`config.mk`:
```
export PLATFORM = asap7
export DESIGN_NAME = uart_rx_flat
export DESIGN_NICKNAME = d
export VERILOG_FILES = /design/src/rtl/uart_rx_if.sv /design/src/rtl/uart_rx.sv /design/src/flat_wrapper.sv
export SDC_FILE = /design/constraint.sdc
export NUM_CORES = 1
export LEC_CHECK = 0
export BUFFER_PORTS_ARGS = -buffer_cell BUFx2_ASAP7_75t_R
export CORE_ASPECT_RATIO = 1.1
export CORE_MARGIN = 1
export CORE_UTILIZATION = 54
export CORNER = WC
export DETAILED_ROUTE_END_ITERATION = 12
export PLACE_DENSITY = 0.85
export SYNTH_ARGS = -nofsm -noshare
export SYNTH_HDL_FRONTEND = slang
export SYNTH_SLANG_ARGS = --single-unit
```
`constraint.sdc`:
```
# times in ps, capacitances in fF
create_clock -name clk -period 350 [get_ports clk]
set_input_delay 17.5 -clock clk [delete_from_list [all_inputs] [get_ports clk]]
set_output_delay 17.5 -clock clk [all_outputs]
set_load 1 [all_outputs]
```
`src/rtl/uart_rx_if.sv`:
```
// Receiver-side signal bundle: serial line and oversampling tick in, recovered frame and status out.
interface uart_rx_if #(
  parameter int data_wd = 8
);
  logic               rx;
  logic               tick;
  logic [data_wd-1:0] dout;
  logic               rx_done;
  logic               rx_busy;
  logic               parity_err;
  logic               frame_err;

  modport master (
    output rx, tick,
    input  dout, rx_done, rx_busy, parity_err, frame_err
  );

  modport slave (
    input  rx, tick,
    output dout, rx_done, rx_busy, parity_err, frame_err
  );
endinterface

```
`src/rtl/uart_rx.sv`:
```
// UART receiver: 2-flop input sync, mid-bit sampling on the shared oversampling tick,
// one-cycle rx_done with held data, parity and framing status.
module uart_rx #(
  parameter int BAUD              = 9600,
  parameter int clk_freq          = 50_000_000,
  parameter int oversampling_rate = 16,
  parameter int data_wd           = 8,
  parameter int parity            = 1
) (
  input  logic     clk,
  input  logic     rst,
  uart_rx_if.slave bus
);

  localparam int TCW = $clog2(oversampling_rate);
  localparam int BIW = $clog2(data_wd + 1);
  localparam bit PAR_EN = (parity == 1) || (parity == 2);
  localparam logic [TCW-1:0] HALF = TCW'(oversampling_rate / 2 - 1);
  localparam logic [TCW-1:0] FULL = TCW'(oversampling_rate - 1);
  localparam logic [BIW-1:0] LAST = BIW'(data_wd - 1);

  if (oversampling_rate < 4 || (oversampling_rate % 2) != 0 ||
      clk_freq / BAUD < oversampling_rate) begin : g_bad_cfg
    $error("uart_rx: unusable oversampling configuration");
  end

  typedef enum logic [5:0] {
    S_IDLE   = 6'b000001,
    S_START  = 6'b000010,
    S_DATA   = 6'b000100,
    S_PARITY = 6'b001000,
    S_STOP   = 6'b010000,
    S_DONE   = 6'b100000
  } state_e;

  state_e             state_q, state_d;
  logic [1:0]         sync_q;
  logic [TCW-1:0]     tick_cnt_q, tick_cnt_d;
  logic [BIW-1:0]     bit_idx_q, bit_idx_d;
  logic [data_wd-1:0] shift_q, shift_d;
  logic               par_bad_q, par_bad_d;
  logic               stop_bad_q, stop_bad_d;
  logic               line_idle_seen_q, line_idle_seen_d;
  logic [data_wd-1:0] dout_q, dout_d;
  logic               parity_err_q, parity_err_d;
  logic               frame_err_q, frame_err_d;
  logic               rx_s;
  logic               exp_par;

  assign rx_s = sync_q[1];

  always_ff @(posedge clk or posedge rst) begin
    if (rst) begin
      sync_q           <= 2'b11;
      state_q          <= S_IDLE;
      tick_cnt_q       <= '0;
      bit_idx_q        <= '0;
      shift_q          <= '0;
      par_bad_q        <= 1'b0;
      stop_bad_q       <= 1'b0;
      line_idle_seen_q <= 1'b1;
      dout_q           <= '0;
      parity_err_q     <= 1'b0;
      frame_err_q      <= 1'b0;
    end else begin
      sync_q           <= {sync_q[0], bus.rx};
      state_q          <= state_d;
      tick_cnt_q       <= tick_cnt_d;
      bit_idx_q        <= bit_idx_d;
      shift_q          <= shift_d;
      par_bad_q        <= par_bad_d;
      stop_bad_q       <= stop_bad_d;
      line_idle_seen_q <= line_idle_seen_d;
      dout_q           <= dout_d;
      parity_err_q     <= parity_err_d;
      frame_err_q      <= frame_err_d;
    end
  end

  always_comb begin
    state_d          = state_q;
    tick_cnt_d       = bus.tick ? tick_cnt_q + TCW'(1) : tick_cnt_q;
    bit_idx_d        = bit_idx_q;
    shift_d          = shift_q;
    par_bad_d        = par_bad_q;
    stop_bad_d       = stop_bad_q;
    line_idle_seen_d = line_idle_seen_q;
    dout_d           = dout_q;
    parity_err_d     = parity_err_q;
    frame_err_d      = frame_err_q;
    exp_par          = (parity == 1) ? ~^shift_q : ^shift_q;

    unique case (state_q)
      S_IDLE: begin
        // A line still low after a bad stop bit must go high before we re-arm.
        if (rx_s) begin
          line_idle_seen_d = 1'b1;
        end else if (line_idle_seen_q) begin
          state_d          = S_START;
          par_bad_d        = 1'b0;
          stop_bad_d       = 1'b0;
          line_idle_seen_d = 1'b0;
        end
      end
      S_START: begin
        if (bus.tick && tick_cnt_q == HALF) begin
          if (rx_s) begin
            state_d          = S_IDLE;
            line_idle_seen_d = 1'b1;
          end else begin
            state_d   = S_DATA;
            bit_idx_d = '0;
          end
        end
      end
      S_DATA: begin
        if (bus.tick && tick_cnt_q == FULL) begin
          shift_d    = data_wd'({rx_s, shift_q} >> 1);
          tick_cnt_d = '0;
          bit_idx_d  = bit_idx_q + BIW'(1);
          if (bit_idx_q == LAST) state_d = PAR_EN ? S_PARITY : S_STOP;
        end
      end
      S_PARITY: begin
        if (bus.tick && tick_cnt_q == FULL) begin
          par_bad_d = (rx_s != exp_par);
          state_d   = S_STOP;
        end
      end
      S_STOP: begin
        // Results are registered on the stop sample so they are already valid
        // in the DONE cycle alongside the strobe.
        if (bus.tick && tick_cnt_q == FULL) begin
          stop_bad_d       = ~rx_s;
          line_idle_seen_d = rx_s;
          dout_d           = shift_q;
          parity_err_d     = PAR_EN & par_bad_q;
          frame_err_d      = ~rx_s;
          state_d          = S_DONE;
        end
      end
      S_DONE:  state_d = S_IDLE;
      default: state_d = S_IDLE;
    endcase

    if (state_d != state_q) tick_cnt_d = '0;
  end

  assign bus.dout       = dout_q;
  assign bus.rx_done    = (state_q == S_DONE);
  assign bus.rx_busy    = (state_q != S_IDLE) && (state_q != S_DONE);
  assign bus.parity_err = parity_err_q;
  assign bus.frame_err  = frame_err_q;

endmodule
```
`src/flat_wrapper.sv`:
```
// flat-port wrapper written by rule: the top's interface ports become plain ports
module uart_rx_flat 
#(
  parameter int BAUD              = 9600,
  parameter int clk_freq          = 50_000_000,
  parameter int oversampling_rate = 16,
  parameter int data_wd           = 8,
  parameter int parity            = 1
)
  (clk, rst, bus_rx, bus_tick, bus_dout, bus_rx_done, bus_rx_busy, bus_parity_err, bus_frame_err);
  uart_rx_if #(.data_wd(data_wd)) bus_i ();
  input  logic clk;
  input  logic rst;
  input wire logic [$bits(bus_i.rx)-1:0] bus_rx;
  input wire logic [$bits(bus_i.tick)-1:0] bus_tick;
  output wire logic [$bits(bus_i.dout)-1:0] bus_dout;
  output wire logic [$bits(bus_i.rx_done)-1:0] bus_rx_done;
  output wire logic [$bits(bus_i.rx_busy)-1:0] bus_rx_busy;
  output wire logic [$bits(bus_i.parity_err)-1:0] bus_parity_err;
  output wire logic [$bits(bus_i.frame_err)-1:0] bus_frame_err;
  assign bus_i.rx = bus_rx;
  assign bus_i.tick = bus_tick;
  assign bus_dout = bus_i.dout;
  assign bus_rx_done = bus_i.rx_done;
  assign bus_rx_busy = bus_i.rx_busy;
  assign bus_parity_err = bus_i.parity_err;
  assign bus_frame_err = bus_i.frame_err;
  uart_rx #(.BAUD(BAUD), .clk_freq(clk_freq), .oversampling_rate(oversampling_rate), .data_wd(data_wd), .parity(parity)) u_core (.clk(clk), .rst(rst), .bus(bus_i));
endmodule
```
Yosys cells after proc, flatten, opt, wreduce, memory -nomap -nowiden
Cells that the tools add are included.
{"block": "word_totals", "ff_bits": 36, "inputBits": 4}
{"block": "classes", "n_bitwise": 1, "eq_ne": 21, "mux": 26, "add_sub_neg": 2, "n_reduce_logical": 12}
{"cell": "$mux W6", "n": 7}
{"cell": "$pmux W6 S5", "n": 1}
{"cell": "$mux W4", "n": 7}
{"cell": "$ne A2 B1 Y1 const B", "n": 6}
{"cell": "$reduce_and A4 Y1", "n": 3}
{"cell": "$add A4 B1 Y4 const B", "n": 2}
{"cell": "$eq A4 B3 Y1 const B", "n": 2}
{"cell": "$pmux W4 S2", "n": 1}
{"cell": "$reduce_xnor A8 Y1", "n": 1}
{"cell": "$mux W1", "n": 7}
{"cell": "$eq A6 B1 Y1 const B", "n": 1}
{"cell": "$eq A6 B2 Y1 const B", "n": 1}
{"cell": "$eq A6 B3 Y1 const B", "n": 1}
{"cell": "$eq A6 B4 Y1 const B", "n": 1}
{"cell": "$eq A6 B5 Y1 const B", "n": 1}
{"cell": "$eq A6 B6 Y1 const B", "n": 1}
{"cell": "$ne A6 B1 Y1 const B", "n": 1}
{"cell": "$ne A6 B6 Y1", "n": 1}
{"cell": "$ne A6 B6 Y1 const B", "n": 1}
{"cell": "$eq A4 B4 Y1 const B", "n": 1}
{"cell": "$ne A2 B2 Y1 const B", "n": 2}
{"cell": "$reduce_and A2 Y1", "n": 2}
{"cell": "$reduce_bool A2 Y1", "n": 2}
{"cell": "$logic_and A1 B1 Y1", "n": 3}
{"cell": "6 further kinds", "n": 6}

Logic depth before layout (Yosys ltp)
Gate-level depths: netlist (run 1).
{"block": "depth", "ltp_word": 6, "depth_mapped": 7, "ltp_nobuf": 5}

Worst setup path after synthesis (run 1)
Ideal clock, no wire load.
{"block": "synth_timing", "kind": "reg-to-reg", "start": "register u_core.state_q[0]", "end": "register u_core.dout_q[6], in the netlist u_core.bus.dout[6]", "path_slack_ps": -39.4, "setup_ps": 34.2, "path_buffers": 1, "required_time_ps": 315.8, "arrival_ps": 355.3, "synth_period_minus_slack_ps": 389.4, "stages_incl_launch_ff": 6, "cell_sequence": "DFFASRHQNx1 AND4x1 AND3x1 AND2x2 BUFx3 OA21x2"}
{"block": "synth_via", "elab_chain_len": 2}
{"item": "start, declared", "line": "uart_rx.sv:36", "rtl": "state_e state_q, state_d;"}
{"item": "start signal, assigned", "line": "uart_rx.sv:67", "rtl": "state_q <= state_d;"}
{"item": "$eq A6 B5 Y1", "line": "uart_rx.sv:93", "rtl": "unique case (state_q)"}
{"item": "$reduce_and A2 Y1 (no line)"}
{"item": "end signal, assigned", "line": "uart_rx.sv:74", "rtl": "dout_q <= dout_d;"}
{"item": "end, declared", "line": "uart_rx.sv:44", "rtl": "logic [data_wd-1:0] dout_q, dout_d;"}
No other way between the ends.
A chain may end at the register's enable or synchronous reset.

Final worst setup path (run 1)
{"block": "layout_timing", "start": "register u_core.state_q[5]", "end": "register u_core.tick_cnt_q[2]"}
{"block": "layout_via", "elab_chain_len": 5, "word_cells_on_any_way": 16, "classes_between": "6 x eq/ne; 10 x mux"}
{"item": "$mux W6 (on tied branches)", "line": "uart_rx.sv:121, uart_rx.sv:98"}
{"item": "$mux W6 (on tied branches)", "line": "uart_rx.sv:117, uart_rx.sv:96"}
{"item": "$pmux W6 S5", "line": "uart_rx.sv:93"}
{"item": "$ne A6 B6 Y1", "line": "uart_rx.sv:146", "rtl": "if (state_d != state_q) tick_cnt_d = '0;"}
{"item": "$mux W4 *", "line": "uart_rx.sv:146"}
{"item": "named net u_core.tick_cnt_d[2]", "line": "uart_rx.sv:38", "rtl": "logic [TCW-1:0] tick_cnt_q, tick_cnt_d;"}
{"item": "end signal, assigned", "line": "uart_rx.sv:68", "rtl": "tick_cnt_q <= tick_cnt_d;"}
{"item": "end, declared", "line": "uart_rx.sv:38"}
Mark *: on every way through the listed nets, which the timed path passes. The rest lies on a longest branch.

==> results of run 1 <==
## state kept, by name, indices dropped and copies added, names as in the netlist
register                 count
u_core.par_bad_q             1
u_core.shift_q               8
u_core.state_q               6
u_core.bus.frame_err         1
u_core.line_idle_seen_q      1
u_core.tick_cnt_q            4
u_core.bus.parity_err        1
u_core.bus.dout              8
u_core.bit_idx_q             4
u_core.sync_q                2
## per-stage QoR
stage | std cells | instance area [um^2] | setup slack, ps | TNS, ps | total power, mW
finish | 358 | 38.4 | -45.1 | -919 | 0.244
global route | 358 | 38.4 | -54.9 | -1179 | 0.250
CTS | 355 | 38.0 | -41.8 | -581 | 0.242
detailed placement | 333 | 35.3 | -33.7 | -495 | 0.168
global placement | 333 | 35.3 | -30.5 | -297 | 0.166
floorplan | 228 | 30.0 | -36.6 | -406 | 0.151
## tightest hold or removal path, delay by kind of cell
family / cells / cell delay (ps)
buffers and inverters: 4 / 102
## layout by cell type, fill, tap and decap left out, drive strengths merged
| cell type | Yosys | layout |
|---|---|---|
| INV | 29 | 30 |
| TIEHI | 1 | 36 |
| AND4 | 7 | 7 |
| AOI21 | 11 | 11 |
| OAI21 | 3 | 3 |
| DFFASRHQN | 36 | 36 |
| NOR3 | 1 | 1 |
| OR2 | 4 | 4 |
| OR5 | 1 | 1 |
| AND5 | 2 | 2 |
| AO33 | 1 | 1 |
| AND2 | 5 | 5 |
| OR3 | 2 | 2 |
| BUF | 10 | 85 |
| OA21 | 17 | 17 |
| NOR2 | 5 | 5 |
| NAND2 | 17 | 17 |
| OR4 | 2 | 2 |
| OA31 | 1 | 1 |
| AO21 | 7 | 7 |
| AO221 | 1 | 1 |
| AND3 | 19 | 19 |
| XNOR2 | 9 | 9 |
| AO32 | 2 | 2 |
## power by group through the flow
stage          logic [mW]  clock network [mW]  registers (mW)
6_report           0.0943              0.0648          0.0845
5_1_grt            0.0972              0.0680          0.0850
4_1_cts            0.0920              0.0652          0.0844
3_5_place_dp       0.0813                   0          0.0869
3_3_place_gp       0.0800                   0          0.0863
2_1_floorplan      0.0632                   0          0.0873
## synthesized netlist by cell type
library cell / n
OA21x2: 17
NOR2x1: 5
OR5x1: 1
TIEHIx1: 1
OAI21x1: 3
NOR3x1: 1
AND2x4: 1
AND3x1: 15
XNOR2x1: 2
AND4x2: 3
AND5x1: 2
AO221x1: 1
AND2x2: 4
XNOR2x2: 7
AND4x1: 4
AO32x1: 2
BUFx6f: 1
INVx2: 1
OR2x2: 4
NAND2x1: 17
AO33x2: 1
INVx1: 28
OA31x2: 1
OR4x1: 1
AND3x2: 4
DFFASRHQNx1: 36
OR3x1: 2
AO21x1: 7
BUFx4f: 1
BUFx3: 5
OR4x2: 1
BUFx2: 3
AOI21x1: 11
## what timing repair did
action,in CTS,in global routing
pin swaps,5,19
endpoints found under the hold margin,25,0
hold buffers,6,0
setup buffers,7,3
gates resized for setup,25,2
endpoints found under the setup margin,34,34
cloned,1,0
## cell families (layout without fill, tap and decap cells)
logic type      count (synthesis)  in the layout  synth area share [%]
other cells                     1             36                 0.155
simple gates                   65             65                  21.8
buf+inv                        39            115                  7.80
flops                          36             36                  48.3
compound gates                 43             43                  16.7
xor+xnor                        9              9                  5.21
## path summary, 6_finish.rpt
check / endpoint / slack (ps) / depth (start not counted)
hold reg to reg: u_core.sync_q[1] / 66 / 1
setup reg to reg: u_core.tick_cnt_q[2] / -45 / 6
hold / removal: u_core.sync_q[0] / 10 / 4
min in group asynchronous: u_core.shift_q[4] / 19 / 4
setup / recovery: u_core.tick_cnt_q[2] / -45 / 6
max in group asynchronous: u_core.state_q[1] / 203 / 5
## routing by layer
layer / vias to the layer above / global-route usage, %
M6: 0 / 0
M7: - / 0
M2: 1157 / 17.3
M3: 128 / 18.8
M5: 0 / 2.02
M4: 13 / 2.30
M1: 821 / -
## cell type report
type	instances	area (um^2)	share of cell area (%)
clock inverters	1	0.102	0.266
multi-input cells	117	12.9	33.6
clock buffers	7	0.773	2.01
flip-flops and latches	36	13.6	35.6
tie cells	36	1.57	4.10
inverters	29	1.31	3.42
well taps	54	1.57	4.10
repair buffers	78	6.50	17.0
==> flow_metrics.tcl, run 1 <==
set metrics [dict create \
    synth.top_cell.area_share_pct 48.3 \
    ant_nets 0 \
    drv_cap 0 \
    gp_congestion 0.534 \
    dp_hpwl_um 390 \
    num_vias 2119 \
    cp_max_fo 4 \
    ys_ff_latch 36 \
    cp-startpoint "u_core.state_q[5]" \
    drt-total-wl_um 527 \
    seq_area_frac_synth_pct 48.3 \
    r2r_start "u_core.state_q[5]" \
    top_layer_used "M5" \
    ys_top_cells_by_area "DFFASRHQNx1 (48%), OA21x2 (6.1%), NAND2x1 (5.3%), AND3x1 (4.6%), AOI21x1 (4.5%)" \
    slew_headroom_pct 47.2 \
    avgSynthCellArea_um2 0.146 \
    rsz0062_at_grt "yes" \
    synth_area_um2 28.2 \
    hold_viol 0 \
    m2_length_um 179 \
    ys_types 33 \
    arrival_ps 449 \
    path_cells "BUFx2, AND4x2, AND4x2, OA31x2, OR4x2, AND3x2" \
    fin_skew_ps 8.78 \
    whs_ps 10.0 \
    grt_overflow_total 0 \
    dr_wl_m3_um 289 \
    syn_to_final_growth_pct 35.8 \
    tightest_slew_ps 169 \
    die_w_um 8.90 \
    drive_above_1_share_pct 46.1 \
    viasPerCell 5.92 \
    fp.coreArea_um2 50.0 \
    seq_power_share_pct 34.7 \
    critPathKind "reg -> reg" \
    violations "negative setup slack" \
    status "finished with violations" \
    syn_inst 193 \
    p_comb_share_pct 38.7 \
    setup_ws_ps -45.1 \
    cts_max_path_buffers 2 \
    power_switching_mw 0.0811 \
    cts_sinks 36 \
    drt_iter0_markers 56 \
    fin_crit_ps 395 \
    power_density_nw_per_um2 6350 \
    cts.clk_slew.worst_paths_ps 53 \
    yosysTopAreaCell "DFFASRHQNx1" \
    timing.final.crit_share_pct 113 \
    vdd_ir_drop_max_uv 2490 \
    cts_tree "done" \
    diodes 0 \
    crit_family "simple AND/OR/NAND/NOR gates" \
    yosysWarnings 1 \
    port-buffer-count 15 \
    fin_util_pct 76.7 \
    gr-usage-all-layers_pct 8.36 \
    p_leak_nw 497 \
    grt_pass1_wl_um 909 \
    fin_nets 307 \
    htree_levels 2 \
    num_io_pins 16 \
    insertion_delay_ps 79 \
    initial_utilization_pct 56.5 \
    cpPeakStageDelay_ps 97 \
    critical_path_buf_inv_count 1 \
    n_fill_cell 218 \
    startpoint_type "register" \
    grt_pass1_vias 2106 \
    p_int_mw 0.162 \
    min_path_type "in -> reg" \
    cpMostUsedCell "AND4x2" \
    drv_slew 0 \
    cp_slowest_cell "DFFASRHQNx1" \
    cts_buffers 5 \
    wl_m4_um 50 \
    critPathCaptureType "register" \
    fp-row-count 27 \
    crit_required_ps 404 \
    drt_first_pass_iters 4 \
    dieHeight_um 9.59 \
    setup_viol 34 \
    fmax_ghz 2.53 \
    ctsRootBufferMaster "BUFx2" \
    drc 0 \
    min_from "bus_rx" \
    grt_start_max_net_pins 25 \
    swShare_pct 33.3 \
    p_clk_share_pct 26.6 \
    die-area_um2 85.3 \
    wl_per_cell_um 1.47 \
]
(Power assumes the default switching activity.)
==> run 2: changes to the inputs <==
--- a/config.mk
+++ b/config.mk
@@ -5,6 +5,7 @@
 export SDC_FILE = /design/constraint.sdc
 export NUM_CORES = 1
 export LEC_CHECK = 0
+export ABC_AREA = 0
 export BUFFER_PORTS_ARGS = -buffer_cell BUFx2_ASAP7_75t_R
 export CORE_ASPECT_RATIO = 1.1
 export CORE_MARGIN = 1
==> constraint.sdc (replaced) <==
# times in ps, capacitances in fF
create_clock -name clk -period 350 [get_ports clk]
set_input_delay 35 -clock clk [delete_from_list [all_inputs] [get_ports clk]]
set_output_delay 35 -clock clk [all_outputs]
set_load 1 [all_outputs]
==> flow_metrics.tcl, run 2 (synthesized netlist as in run 1, its figures left out) <==
set metrics [dict create \
    status "finished with violations" \
    violations "negative setup slack" \
    initial_utilization_pct 56.5 \
    arrival_ps 462 \
    hold_viol 0 \
    drive_above_1_share_pct 51.0 \
    grt_pass1_wl_um 908 \
    ant_nets 0 \
    drv_slew 0 \
    cp_slowest_cell "DFFASRHQNx1" \
    cpPeakStageDelay_ps 102 \
    cp-startpoint "u_core.state_q[0]" \
    fp-row-count 27 \
    startpoint_type "register" \
    num_io_pins 16 \
    layout_commonest_cell "BUFx2" \
    gr-usage-all-layers_pct 8.50 \
    gp_congestion 0.534 \
    m2_length_um 231 \
    wl_m4_um 107 \
    fin_nets 313 \
    min_path_type "in -> async" \
    setup_ws_ps -58.7 \
    drt_iter0_markers 48 \
    grt_overflow_total 0 \
    ctsRootBufferMaster "BUFx2" \
    fin_skew_ps 7.74 \
    power_density_nw_per_um2 6250 \
    drc 0 \
    slew_headroom_pct 41.2 \
    cts_max_path_buffers 2 \
    n_fill_cell 180 \
    dr_wl_m3_um 406 \
    cts_sinks 36 \
    port-buffer-count 15 \
    diodes 0 \
    cts.clk_slew.worst_paths_ps 57 \
    vdd_ir_drop_max_uv 2540 \
    htree_levels 2 \
    cp_max_fo 4 \
    drt_first_pass_iters 4 \
    p_leak_nw 566 \
    setup_viol 35 \
    grt_start_max_net_pins 26 \
    power_mw 0.254 \
    rsz0062_at_grt "yes" \
    critPathCaptureType "register" \
    die_w_um 8.90 \
    fmax_ghz 2.45 \
    crit_family "simple AND/OR/NAND/NOR gates" \
    tightest_slew_ps 188 \
    viasPerCell 6.59 \
    fin_crit_ps 409 \
    path_cells "BUFx3, AND4x2, BUFx6f, AND3x4, AND2x4, OR4x2, AND3x2" \
    syn_to_final_growth_pct 44.0 \
    drv_cap 0 \
    timing.final.crit_share_pct 117 \
    r2r_start "u_core.state_q[0]" \
    insertion_delay_ps 80 \
    die-area_um2 85.3 \
    wl_per_cell_um 2.10 \
    grt_pass1_vias 2013 \
    critPathKind "reg -> reg" \
    dp_hpwl_um 389 \
    cts_tree "done" \
    critical_path_buf_inv_count 2 \
    num_vias 2398 \
    whs_ps 18.4 \
    drt-total-wl_um 766 \
    dieHeight_um 9.59 \
    cts_buffers 5 \
    top_layer_used "M5" \
    final_cell_mix "BUFx2 (56), DFFASRHQNx1 (36), TIEHIx1 (36)" \
    crit_required_ps 403 \
    fp.coreArea_um2 50.0 \
]
-- run 2: through the flow --
step                worst slack, ps  cells  util [%]  TNS, ps  cell area (um^2)
floorplan                     -36.6    228         -     -406              30.0
global placement              -33.2    332      70.6     -358              35.3
detailed placement            -33.0    332      70.6     -509              35.3
CTS                           -50.7    357      76.6     -702              38.3
global route                  -69.1    364      81.3    -1593              40.7
finish                        -58.7    364      81.3    -1371              40.7
-- run 2: worst paths after layout --
check | slack (ps) | cells after the start | to
setup / recovery | -59 | 7 | u_core.tick_cnt_q[2]
hold reg to reg | 68 | 1 | u_core.sync_q[1]
hold / removal | 18 | 3 | u_core.bit_idx_q[2]
min in group clk | 21 | 4 | u_core.tick_cnt_q[1]
max in group asynchronous | 195 | 4 | u_core.shift_q[3]
setup reg to reg | -59 | 7 | u_core.tick_cnt_q[2]
-- run 2: power by group --
group	switching, mW	internal [mW]	total, mW
Sequential	0.00776	0.0771	0.0849
Combinational	0.0483	0.0646	0.113
Clock	0.0335	0.0223	0.0558
-- run 2: layer usage --
layer  up-vias  global-route usage, %
M1         833                      -
M2        1292                   18.1
M3         243                   18.4
M4          30                   2.30
M5           0                   2.53
M6           0                      0
M7           -                      0
-- run 2: what timing repair did --
item / CTS / global route
pin swaps: 19 / 16
gates cloned: 1 / 1
setup buffers: 12 / 6
resized for setup: 28 / 39
hold buffers: 4 / 0
endpoints found under the hold margin: 21 / 0
setup endpoints to repair: 34 / 35
-- run 2: worst register-to-register path, stage delays in order (launching register included) --
cell and delay, ps:
DFFASRHQNx1 102, BUFx3 35, AND4x2 61, BUFx6f 31, AND3x4 39, AND2x4 34
OR4x2 36, AND3x2 44
-- run 2: area by class of cell --
cell class / instances / area, um^2 / share of cell area (%)
flip-flops and latches: 36 / 13.6 / 33.6
well taps: 54 / 1.57 / 3.87
clock buffers: 7 / 0.612 / 1.51
inverters: 29 / 1.33 / 3.26
tie cells: 36 / 1.57 / 3.87
clock inverters: 1 / 0.0875 / 0.215
multi-input cells: 117 / 14.0 / 34.3
repair buffers: 84 / 7.87 / 19.4
